**src/rtl/stripe_scheduler.sv**
```systemverilog
// stripe_scheduler: sequences the DLL byte stream onto the x4 byte striper.
// One symbol leaves per clock with its lane, K flag and broadcast flag.
// Packets start on lane 0 and are padded with IDL to a 4-lane boundary.
// Optional COM+SKP ordered-set insertion is built when STRIPE_SKP_INSERT_EN
// is defined; without it BCAST and SKP_ACTIVE stay 0.
module stripe_scheduler #(
  parameter int         SKP_INTERVAL = 1180,
  parameter int         SKP_LEN      = 3,
  parameter logic [7:0] COM          = 8'hbc,
  parameter logic [7:0] SKP          = 8'h1c,
  parameter logic [7:0] IDL          = 8'h7c,
  parameter logic [7:0] FTS          = 8'h3c,
  parameter logic [7:0] EDB          = 8'hfe
) (
  input  logic       CLK,
  input  logic       RESET,
  input  logic       EN,
  input  logic       IN_VALID,
  input  logic [7:0] IN_DATA,
  input  logic       IN_K,
  input  logic       IN_LAST,
  output logic       IN_READY,
  output logic [7:0] D,
  output logic       DK,
  output logic [1:0] LANE_SEL,
  output logic       D_VALID,
  output logic       BCAST,
  output logic       GROUP_END,
  output logic       SKP_ACTIVE,
  output logic       ERROR_DLL
);

  typedef enum logic [2:0] {
    ST_OFF,
    ST_IDLE,
    ST_DATA,
    ST_PAD,
    ST_SKP_SYM
  } state_t;

  state_t     state_q, state_d;
  logic [1:0] lane_q, lane_d;
  logic [7:0] d_q, d_d;
  logic       dk_q, dk_d;
  logic [1:0] lane_sel_q, lane_sel_d;
  logic       d_valid_q, d_valid_d;
  logic       bcast_q, bcast_d;
  logic       group_end_q, group_end_d;
  logic       skp_active_q, skp_active_d;
  logic       error_q, error_d;

  logic       skp_pending;
  logic       accept;
  logic       lane_emit;
  logic [7:0] sym;
  logic       sym_k;
  logic       byte_bad;
  logic [7:0] byte_sym;
  logic       byte_k;

`ifdef STRIPE_SKP_INSERT_EN
  logic [15:0] skp_cnt_q, skp_cnt_d;
  logic        skp_pending_q, skp_pending_d;
  logic [2:0]  skp_left_q, skp_left_d;

  assign skp_pending = skp_pending_q;
`else
  // Interval and length only matter when ordered sets are inserted; within
  // their legal ranges this expression is constant 0.
  assign skp_pending = (SKP_INTERVAL == 0) && (SKP_LEN == 0);
`endif

  // DLL K-codes that collide with link-layer control symbols
  function automatic logic is_reserved(input logic k, input logic [7:0] b);
    return k && ((b == COM) || (b == SKP) || (b == IDL) || (b == FTS));
  endfunction

  // Ready depends only on state, lane and pending SKP so the DLL never loops
  // its valid back into our ready.
  assign IN_READY = (state_q == ST_DATA) ||
                    ((state_q == ST_IDLE) && (lane_q == 2'd0) && !skp_pending);
  assign accept   = IN_VALID && IN_READY;

  // Next-state, emitted symbol and SKP bookkeeping
  always_comb begin
    state_d      = state_q;
    lane_d       = lane_q;
    d_d          = 8'h00;
    dk_d         = 1'b0;
    lane_sel_d   = 2'd0;
    d_valid_d    = 1'b0;
    bcast_d      = 1'b0;
    group_end_d  = 1'b0;
    skp_active_d = 1'b0;
    error_d      = 1'b0;
    lane_emit    = 1'b0;
    sym          = IDL;
    sym_k        = 1'b1;
`ifdef STRIPE_SKP_INSERT_EN
    skp_cnt_d     = skp_cnt_q;
    skp_pending_d = skp_pending_q;
    skp_left_d    = skp_left_q;
`endif

    byte_bad = is_reserved(IN_K, IN_DATA);
    byte_sym = byte_bad ? EDB : IN_DATA;
    byte_k   = byte_bad | IN_K;

    case (state_q)
      ST_OFF: begin
        lane_d = 2'd0;
        if (EN) state_d = ST_IDLE;
      end
      ST_IDLE: begin
`ifdef STRIPE_SKP_INSERT_EN
        // The ordered set takes the lane-0 slot; COM goes out on this edge.
        if ((lane_q == 2'd0) && skp_pending_q) begin
          d_valid_d     = 1'b1;
          d_d           = COM;
          dk_d          = 1'b1;
          bcast_d       = 1'b1;
          group_end_d   = 1'b1;
          skp_active_d  = 1'b1;
          skp_pending_d = 1'b0;
          skp_left_d    = 3'(SKP_LEN);
          state_d       = ST_SKP_SYM;
        end else
`endif
        begin
          lane_emit = 1'b1;
          if (accept) begin
            sym     = byte_sym;
            sym_k   = byte_k;
            error_d = byte_bad;
            if (!IN_LAST)             state_d = ST_DATA;
            else if (lane_q == 2'd3)  state_d = ST_IDLE;
            else                      state_d = ST_PAD;
          end
        end
      end
      ST_DATA: begin
        // Missing bytes mid-packet become IDL filler on the current lane.
        lane_emit = 1'b1;
        if (accept) begin
          sym     = byte_sym;
          sym_k   = byte_k;
          error_d = byte_bad;
          if (IN_LAST) state_d = (lane_q == 2'd3) ? ST_IDLE : ST_PAD;
        end
      end
      ST_PAD: begin
        lane_emit = 1'b1;
        if (lane_q == 2'd3) state_d = ST_IDLE;
      end
`ifdef STRIPE_SKP_INSERT_EN
      ST_SKP_SYM: begin
        d_valid_d    = 1'b1;
        d_d          = SKP;
        dk_d         = 1'b1;
        bcast_d      = 1'b1;
        group_end_d  = 1'b1;
        skp_active_d = 1'b1;
        skp_left_d   = skp_left_q - 3'd1;
        if (skp_left_q == 3'd1) state_d = ST_IDLE;
      end
`endif
      default: begin
        state_d = ST_OFF;
        lane_d  = 2'd0;
      end
    endcase

    if (lane_emit) begin
      d_valid_d   = 1'b1;
      d_d         = sym;
      dk_d        = sym_k;
      lane_sel_d  = lane_q;
      group_end_d = (lane_q == 2'd3);
      lane_d      = lane_q + 2'd1;
    end

`ifdef STRIPE_SKP_INSERT_EN
    // A request landing while one is pending collapses into it.
    if (state_q != ST_OFF) begin
      if (skp_cnt_q == 16'(SKP_INTERVAL - 1)) begin
        skp_cnt_d     = 16'd0;
        skp_pending_d = 1'b1;
      end else begin
        skp_cnt_d = skp_cnt_q + 16'd1;
      end
    end
`endif

    // Link disable wins over everything and abandons any partial packet.
    if (!EN) begin
      state_d      = ST_OFF;
      lane_d       = 2'd0;
      d_d          = 8'h00;
      dk_d         = 1'b0;
      lane_sel_d   = 2'd0;
      d_valid_d    = 1'b0;
      bcast_d      = 1'b0;
      group_end_d  = 1'b0;
      skp_active_d = 1'b0;
      error_d      = 1'b0;
`ifdef STRIPE_SKP_INSERT_EN
      skp_cnt_d     = 16'd0;
      skp_pending_d = 1'b0;
      skp_left_d    = 3'd0;
`endif
    end
  end

  // State and registered outputs
  always_ff @(posedge CLK) begin
    if (RESET) begin
      state_q      <= ST_OFF;
      lane_q       <= 2'd0;
      d_q          <= 8'h00;
      dk_q         <= 1'b0;
      lane_sel_q   <= 2'd0;
      d_valid_q    <= 1'b0;
      bcast_q      <= 1'b0;
      group_end_q  <= 1'b0;
      skp_active_q <= 1'b0;
      error_q      <= 1'b0;
`ifdef STRIPE_SKP_INSERT_EN
      skp_cnt_q     <= 16'd0;
      skp_pending_q <= 1'b0;
      skp_left_q    <= 3'd0;
`endif
    end else begin
      state_q      <= state_d;
      lane_q       <= lane_d;
      d_q          <= d_d;
      dk_q         <= dk_d;
      lane_sel_q   <= lane_sel_d;
      d_valid_q    <= d_valid_d;
      bcast_q      <= bcast_d;
      group_end_q  <= group_end_d;
      skp_active_q <= skp_active_d;
      error_q      <= error_d;
`ifdef STRIPE_SKP_INSERT_EN
      skp_cnt_q     <= skp_cnt_d;
      skp_pending_q <= skp_pending_d;
      skp_left_q    <= skp_left_d;
`endif
    end
  end

  assign D          = d_q;
  assign DK         = dk_q;
  assign LANE_SEL   = lane_sel_q;
  assign D_VALID    = d_valid_q;
  assign BCAST      = bcast_q;
  assign GROUP_END  = group_end_q;
  assign SKP_ACTIVE = skp_active_q;
  assign ERROR_DLL  = error_q;

endmodule

```
**config.mk**
```make
export PLATFORM = ihp-sg13g2
export DESIGN_NAME = stripe_scheduler
export DESIGN_NICKNAME = d
export VERILOG_FILES = /design/src/rtl/stripe_scheduler.sv
export SDC_FILE = /design/constraint.sdc
export NUM_CORES = 1
export LEC_CHECK = 0
export ABC_AREA = 1
export ABC_CLOCK_PERIOD_IN_PS = 2480
export BUFFER_PORTS_ARGS = -buffer_cell sg13g2_buf_1
export CAP_MARGIN = 20
export CORE_AREA = 20 20 83 86
export DETAILED_ROUTE_END_ITERATION = 7
export DIE_AREA = 0 0 103 106
export PLACE_DENSITY = 0.6
export SLEW_MARGIN = 20
export SYNTH_ARGS = -nofsm -noshare
export SYNTH_HDL_FRONTEND = slang
export SYNTH_SLANG_ARGS = --single-unit
```
**constraint.sdc**
```tcl
create_clock -name CLK -period 2.48 [get_ports CLK]
set_input_delay 0.496 -clock CLK [delete_from_list [all_inputs] [get_ports CLK]]
set_output_delay 0.496 -clock CLK [all_outputs]
set_load 0.05 [all_outputs]
```
==> results_dict.tcl, run 1 <==
set metrics [dict create \
    dieArea_um2 10900 \
    min_period_ns 1.42 \
    clock_path_buffers 2 \
    whs_ns 0.297 \
    n_tap_cell 0 \
    viasPerCell 4.24 \
    holdBufCountCts 0 \
    track_usage 0.0383 \
    post-cts-setup-buffers 0 \
    hold_violations 0 \
    drt-initial-drc-count 32 \
    slew_violations 0 \
    power.leakage_uw 0.125 \
    die_w_um 103 \
    clk_pin_slew_worst_paths_ns 0.06 \
    status "finished clean" \
    crit_chain "inv_1 -> nor2_1 -> nor2_1 -> nor2_1 -> buf_1" \
    fin_skew_ns 0.00427 \
    cts_buffers 5 \
    yosys.area.top_type_share 0.604 \
    cts.sinks 18 \
    fmax_mhz 702 \
    dr.pass1.iters 3 \
    syn_area_per_cell_um2 15.7 \
    grt_pass1_vias 681 \
    timing.rr.end "D[5]" \
    ys_seq_area_frac 0.604 \
    grt-ovfl-total 0 \
    power_density_nw_per_um2 317 \
    tritoncts "built" \
    regToRegSetupSlack_ns 1.46 \
    arrival_ns 0.93 \
    cpMostUsedCell "nor2_1" \
    wl_per_cell_um 17.9 \
    fin_crit_sh 0.574 \
    path_max_fanout 6 \
    critPathLaunchType "flop" \
    cts_resized 0 \
    initial_utilization 0.387 \
    gp_congestion 0.514 \
    post-route-cell-area_um2 1840 \
    slowest_delay_ns 0.26 \
    timing.setup.tns_ns 0 \
    path_delay_family "buffers and inverters" \
    reg2reg_depth 4 \
    hold_start "lane_q[0]" \
    layout-area-overhead-vs-synth_pct 25.7 \
    nNetsFinal 158 \
    synth_commonest_cells "dfrbpq_1, inv_1, nand2_1, nor2_1, a21oi_1" \
    hold_path.class "flop to flop" \
    postRouteAntennaNets 0 \
    syn_area_um2 1460 \
    rsz0062_at_grt "no" \
    antenna_found_initial 0 \
    min_path_cells 1 \
    slowest_stage "dfrbpq_1" \
    end_kind "output port" \
    drive_gt1_frac 0.0556 \
    cp.required_ns 1.98 \
    synth_flop_cell "dfrbpq_1" \
    fin_total_pwr_uw 582 \
    yosysWarningCount 1 \
    irDropWorstVdd_v 0.00255 \
    clockRootBuffer "buf_2" \
    drv_fanout 0 \
    tightest_slew_ns 0.222 \
    r2r_start "state_q[1]" \
    synth_area_leaders "dfrbpq_1, a21oi_1, inv_1" \
    yosysTopAreaCell "dfrbpq_1" \
    drv_cap 0 \
    placement.cell_area_um2 1780 \
    totalWireLength_um 2570 \
    path_class "flop to output port" \
    syn_inst 93 \
    port-buffer-count 28 \
    synth.distinct_cells 17 \
    ys_seq_elements 18 \
    via_count 611 \
    slew_headroom 0.911 \
    num_rows 16 \
    hold_path_end "lane_q[0]" \
    cts_max_level 2 \
    dp_hpwl_um 2220 \
    grt_max_degree 9 \
    setup_violations 0 \
    ios 31 \
    diodes 0 \
    fp.dieH_um 106 \
    core_area_um2 3770 \
    drc 0 \
    grt_pass1_wl_um 4250 \
    clock_latency_ns 0.19 \
    path_buf_inv 2 \
]
[flip-flops by register name (all words and copies together) (netlist names)]
signal,count
D_VALID,1
DK,1
GROUP_END,1
lane_q,2
LANE_SEL,2
state_q,2
ERROR_DLL,1
D,8
[layout make-up]
cell class                      instances  area, um2
Timing Repair Buffer                   29        210
Clock inverter                          2       10.9
Sequential cell                        18        882
Inverter                               18       98.0
Fill cell                             236       1940
Multi-Input combinational cell         52        445
Clock buffer                            5       45.4
Tie cell                               20        145
[cell usage in the layout (no fill, tap or decap)]
cell      instances
xnor2_1           1
o21ai_1           2
nor2b_1           4
nand2_1          13
dfrbpq_1         18
nor2_1           13
a21oi_1          11
nand2_2           1
inv_1            20
tielo             2
nor3_2            1
nor2b_2           1
nor3_1            3
buf_2             5
nand3_1           1
tiehi            18
buf_1            29
nand4_1           1
[cells by family (layout without fill, tap and decap cells)]
| family | count (synthesis) | count (layout) | synth area share |
|---|---|---|---|
| AOI/OAI and AO/OA | 13 | 13 | 0.0807 |
| xor gates and xnor gates | 1 | 1 | 0.00994 |
| and+or+nand+nor | 38 | 38 | 0.214 |
| other | 2 | 20 | 0.00994 |
| buffers and inverters | 21 | 54 | 0.0820 |
| DFF | 18 | 18 | 0.604 |
[layer usage]
metal | wire [um] | vias up | track usage | part of all wire
Metal4 | 0 | 0 | 0 | 0
Metal1 | - | 374 | - | -
Metal5 | 0 | - | 0 | 0
Metal3 | 1140 | 0 | 0.0619 | 0.44
Metal2 | 1440 | 237 | 0.0966 | 0.56
[report_power, final]
| part | switching (uW) | internal [uW] | total, uW |
|---|---|---|---|
| clock | 61.9 | 42.4 | 104 |
| sequential | 4.38 | 405 | 409 |
| combinational | 47.9 | 19.8 | 67.7 |
| total | 114 | 467 | 582 |
[through the flow]
step           instances   util  setup slack (ns)
2_1_floorplan        111      -              1.27
3_3_place_gp         137  0.472              1.23
3_5_place_dp         137  0.472              1.18
4_1_cts              144  0.487              1.04
5_1_grt              144  0.487             0.934
6_report             144  0.487              1.06
[how the worst max path moves through the flow]
stage,slack (ns),cells past startpoint,from,end
floorplan,1.27,4,state_q[1],IN_READY
detailed placement,1.18,5,EN,D[4]
global route,0.93,5,state_q[1],IN_READY
finish,1.06,5,state_q[1],IN_READY
global placement,1.23,5,EN,D[6]
CTS,1.04,5,state_q[1],IN_READY
(Power assumes the default switching activity.)
==> inputs of run 2 (changes only) <==
--- a/config.mk
+++ b/config.mk
@@ -6,13 +6,13 @@
 export NUM_CORES = 1
 export LEC_CHECK = 0
 export ABC_AREA = 1
-export ABC_CLOCK_PERIOD_IN_PS = 2480
+export ABC_CLOCK_PERIOD_IN_PS = 1300
 export BUFFER_PORTS_ARGS = -buffer_cell sg13g2_buf_1
 export CAP_MARGIN = 20
 export CORE_AREA = 20 20 83 86
 export DETAILED_ROUTE_END_ITERATION = 7
 export DIE_AREA = 0 0 103 106
-export PLACE_DENSITY = 0.6
+export PLACE_DENSITY = 0.62
 export SLEW_MARGIN = 20
 export SYNTH_ARGS = -nofsm -noshare
 export SYNTH_HDL_FRONTEND = slang
==> constraint.sdc (replaced) <==
create_clock -name CLK -period 1.3 [get_ports CLK]
set_input_delay 0.26 -clock CLK [delete_from_list [all_inputs] [get_ports CLK]]
set_output_delay 0.26 -clock CLK [all_outputs]
set_load 0.05 [all_outputs]
==> run 2 against run 1 <==
  * Non-clock buffer count grew 1
  * Global-route usage is 0.058 points lower
  * First-iteration DRC count grew 130%
  * Clock-buffer cell count did not move
  * Total power rose by 91%
  * Setup slack lost 0.95 ns
  * Cell count is 0.69% higher
  * Die area is the same
  * Core utilization is 0.19 points higher
  * Via count is 5.9% higher
  * Combinational power is 92% higher
==> results_dict.tcl, run 2 (synthesis results as in run 1) <==
set metrics [dict create \
    power_frac_seq 0.704 \
    core_area_um2 3770 \
    viasPerCell 4.46 \
    fin_skew_ns 0.00530 \
    grt-ovfl-total 0 \
    clock_path_buffers 2 \
    setup_violations 0 \
    antenna_found_initial 0 \
    drt-initial-drc-count 72 \
    critPathLaunchType "flop" \
    drive_gt1_frac 0.0552 \
    switching_share 0.196 \
    slowest_stage "dfrbpq_1" \
    regToRegSetupSlack_ns 0.31 \
    num_rows 16 \
    dp_hpwl_um 2120 \
    clockRootBuffer "buf_2" \
    ios 31 \
    fp.dieH_um 106 \
    slew_violations 0 \
    end_kind "output port" \
    rsz0062_at_grt "no" \
    wl_per_cell_um 17.2 \
    totalWireLength_um 2490 \
    status "finished clean" \
    gp_congestion 0.531 \
    final_cell_mix "buf_1, inv_1, dfrbpq_1, tiehi" \
    nNetsFinal 159 \
    diodes 0 \
    arrival_ns 0.93 \
    dr.pass1.iters 4 \
    postRouteAntennaNets 0 \
    timing.setup.tns_ns 0 \
    cpMostUsedCell "nor2_1" \
    hold_path.class "input port to flop" \
    fin_crit_sh 0.917 \
    tightest_slew_ns 0.224 \
    hold_violations 0 \
    p_clk_frac 0.179 \
    grt_pass1_vias 718 \
    path_class "flop to output port" \
    track_usage 0.0378 \
    power.leakage_uw 0.122 \
    slew_headroom 0.911 \
    slowest_delay_ns 0.25 \
    layout-area-overhead-vs-synth_pct 26.2 \
    n_tap_cell 0 \
    via_count 647 \
    cts_buffers 5 \
    combPwrFrac 0.117 \
    clock_latency_ns 0.19 \
    internal_power_uw 892 \
    power_density_nw_per_um2 602 \
    largest_reg_flops 8 \
    path_max_fanout 6 \
    die_w_um 103 \
    holdBufCountCts 0 \
    drv_cap 0 \
    initial_utilization 0.387 \
    fmax_mhz 838 \
    cp.required_ns 1.04 \
    crit_chain "inv_1 -> nor2_1 -> nor2_1 -> nor2_1 -> buf_1" \
    cts_resized 0 \
    utilization 0.488 \
    post-cts-setup-buffers 0 \
    cts.sinks 18 \
    switching_power_uw 217 \
    clk_pin_slew_worst_paths_ns 0.06 \
    drv_fanout 0 \
    grt_pass1_wl_um 4240 \
    tritoncts "built" \
    dieArea_um2 10900 \
    irDropWorstVdd_v 0.00281 \
    min_period_ns 1.19 \
    layout_setup_ws_ns 0.107 \
    grt_max_degree 7 \
    place_ws_ns 0.291 \
    port-buffer-count 28 \
    final_common_cell "buf_1" \
    cts_max_level 2 \
    drc 0 \
]
## run 2: cell types whose count changed in the layout (fill, tap and decap cells not counted), sizes merged
cell	before	now
buf	34	35
## run 2: per-layer routing
layer / GRT usage / vias to the layer above / wire, um / part of all wire
Metal5: 0 / - / 0 / 0
Metal4: 0 / 0 / 22 / 0.0088
Metal3: 0.0602 / 5 / 1180 / 0.48
Metal2: 0.0961 / 264 / 1280 / 0.52
Metal1: - / 378 / - / -
## run 2: path summary, 6_finish.rpt
path                    from         to  cells after the start
setup / recovery  state_q[1]   IN_READY                      5
hold / removal    IN_DATA[0]       D[0]                      3
setup reg to reg  state_q[1]       D[5]                      4
hold reg to reg    lane_q[0]  lane_q[0]                      1
## run 2: final cells by class
cell class	instances	area, um2
fill	248	1930
clock buffer	5	45.4
multi-input combinational	52	445
sequential	18	882
timing repair buffer	30	218
inverter	18	98.0
clock inverter	2	10.9
tie	20	145
## run 2: worst max-delay path: cells and delay by family, from the launching register on
kind,cells,cell delay (ns)
DFF,1,0.25
buffers and inverters,2,0.29
and+or+nand+nor,3,0.20
## run 2: metrics by stage
stage               total power [uW]  hold WS (ns)  instances  instance area (um2)
finish                          1110         0.231        145                 1840
global route                    1160         0.216        145                 1840
CTS                             1120         0.223        145                 1840
detailed placement               923         0.278        138                 1790
global placement                 921         0.275        138                 1790
floorplan                        890         0.259        111                 1590
## run 2: power groups by stage
stage / Sequential [uW] / Combinational (uW) / Clock (uW)
2_1_floorplan: 814 / 76.0 / 0
3_3_place_gp: 792 / 129 / 0
3_5_place_dp: 793 / 131 / 0
4_1_cts: 780 / 131 / 211
5_1_grt: 780 / 146 / 238
6_report: 781 / 130 / 198
==> inputs of run 3 (changes only) <==
--- a/config.mk
+++ b/config.mk
@@ -6,13 +6,13 @@
 export NUM_CORES = 1
 export LEC_CHECK = 0
 export ABC_AREA = 1
-export ABC_CLOCK_PERIOD_IN_PS = 1300
+export ABC_CLOCK_PERIOD_IN_PS = 1200
 export BUFFER_PORTS_ARGS = -buffer_cell sg13g2_buf_1
 export CAP_MARGIN = 20
 export CORE_AREA = 20 20 83 86
 export DETAILED_ROUTE_END_ITERATION = 7
 export DIE_AREA = 0 0 103 106
-export PLACE_DENSITY = 0.62
+export PLACE_DENSITY = 0.6
 export SLEW_MARGIN = 20
 export SYNTH_ARGS = -nofsm -noshare
 export SYNTH_HDL_FRONTEND = slang
==> constraint.sdc (replaced) <==
create_clock -name CLK -period 1.2 [get_ports CLK]
set_input_delay 0.24 -clock CLK [delete_from_list [all_inputs] [get_ports CLK]]
set_output_delay 0.24 -clock CLK [all_outputs]
set_load 0.05 [all_outputs]
==> run 3 against run 2 <==
  * Global-route usage decreased by 0.14 points
  * Wire length increased by 0.64%
  * First-iteration DRC count decreased by 46%
  * Cell count unchanged
  * Clock power increased by 10%
  * Cell area increased by 0.89%
  * Sequential power increased by 8.3%
  * Clock skew increased by 0.0068 ns
  * Total power increased by 9.1%
  * Register-to-register slack got worse by 0.08 ns
  * Critical endpoint unchanged
  * Highest routed layer unchanged
==> results_dict.tcl, run 3 (synthesis results as in run 1) <==
set metrics [dict create \
    path_class "flop to output port" \
    gp_congestion 0.510 \
    cp.required_ns 0.96 \
    crit_chain "xnor2_1 -> nor2_1 -> buf_4" \
    critPathLaunchType "flop" \
    final_cell_mix "buf_1, inv_1, tiehi" \
    setup_violations 0 \
    power_density_nw_per_um2 651 \
    fp.dieH_um 106 \
    nNetsFinal 159 \
    diodes 0 \
    dr.pass1.iters 4 \
    drv_cap 0 \
    combPwrFrac 0.121 \
    fin_total_pwr_uw 1210 \
    port-buffer-count 28 \
    initial_utilization 0.387 \
    track_usage 0.0363 \
    post-cts-setup-buffers 0 \
    switching_power_uw 239 \
    tightest_slew_ns 0.235 \
    path_max_fanout 5 \
    layout-area-overhead-vs-synth_pct 27.3 \
    slew_headroom 0.906 \
    tritoncts "built" \
    grt_pass1_wl_um 4130 \
    nFillCells 239 \
    clockRootBuffer "buf_2" \
    arrival_ns 0.83 \
    num_rows 16 \
    rsz0062_at_grt "no" \
    post-route-cell-area_um2 1860 \
    placement.cell_area_um2 1790 \
    die_w_um 103 \
    status "finished clean" \
    min_period_ns 1.07 \
    dieArea_um2 10900 \
    clock_latency_ns 0.19 \
    power_frac_seq 0.698 \
    path_delay_family "flip-flops" \
    internal_power_uw 972 \
    cts.sinks 18 \
    end_kind "output port" \
    switching_share 0.197 \
    holdBufCountCts 0 \
    dp_hpwl_um 2150 \
    grt_pass1_vias 714 \
    drv_fanout 0 \
    clock_path_buffers 2 \
    fin_skew_ns 0.0121 \
    cts_buffers 5 \
    grt-ovfl-total 0 \
    drc 0 \
    wl_per_cell_um 17.3 \
    whs_ns 0.215 \
    place_ws_ns 0.225 \
    n_tap_cell 0 \
    fmax_mhz 934 \
    via_count 637 \
    antenna_found_initial 0 \
    core_area_um2 3770 \
    slowest_stage "dfrbpq_1" \
    layout_setup_ws_ns 0.130 \
    drt-initial-drc-count 39 \
    postRouteAntennaNets 0 \
    ios 31 \
    slowest_delay_ns 0.22 \
    power.leakage_uw 0.121 \
    totalWireLength_um 2510 \
    hold_violations 0 \
    largest_reg_flops 8 \
    irDropWorstVdd_v 0.00220 \
    slew_violations 0 \
    viasPerCell 4.39 \
    p_clk_frac 0.180 \
    drive_gt1_frac 0.0759 \
    clk_pin_slew_worst_paths_ns 0.06 \
    timing.setup.tns_ns 0 \
    fin_crit_sh 0.892 \
    path_buf_inv 1 \
    grt_max_degree 9 \
    cts_max_level 2 \
    hold_path.class "input port to flop" \
    final_common_cell "buf_1" \
]
==> run 3: cell count changes in the layout (fill, tap and decap cells not counted) <==
cell / change
dfrbpq_2: +1
buf_4: +2
dfrbpq_1: -1
buf_1: -2
==> run 3: final cells by class <==
type / instances / area [um2] / share of cell area
clock inverter: 2 / 10.9 / 0.00585
timing repair buffer: 30 / 232 / 0.125
inverter: 18 / 98.0 / 0.0527
clock buffer: 5 / 45.4 / 0.0244
sequential: 18 / 884 / 0.475
multi-input combinational: 52 / 445 / 0.239
tie: 20 / 145 / 0.0780
==> run 3: what timing repair did <==
item,4_1_cts,5_1_grt
gates resized for setup,0,3
endpoints found under the hold margin,0,0
endpoints found under the setup margin,0,1
==> run 3: worst paths after layout <==
path                    end  slack [ns]  depth (start not counted)  startpoint
hold reg to reg   lane_q[0]        0.28                          1   lane_q[0]
setup / recovery   IN_READY        0.13                          3  state_q[0]
setup reg to reg       D[6]        0.23                          4  state_q[0]
hold / removal         D[0]        0.22                          3  IN_DATA[0]
==> run 3: power groups by stage <==
stage                     clock, uW  combinational, uW  sequential, uW
after floorplan                   0               82.3             882
after global placement            0                143             858
after detailed placement          0                143             858
after CTS                       229                144             844
after global routing            251                164             846
final                           218                147             846
==> run 3: metal layers <==
layer   vias to the layer above  GRT usage  wire, um
Metal5                        -          0         0
Metal1                      377          -         -
Metal2                      258     0.0910      1290
Metal4                        0          0        15
Metal3                        2     0.0589      1200
==> run 3: worst min-delay path: cells and delay by family <==
kind	cells	cell delay [ns]
buffers and inverters	2	0.09
AND/OR/NAND/NOR	1	0.04
==> run 3: through the flow <==
step,std cells,util
after floorplan,111,-
after global placement,138,0.475
after detailed placement,138,0.475
after CTS,145,0.490
after global routing,145,0.493
final,145,0.493
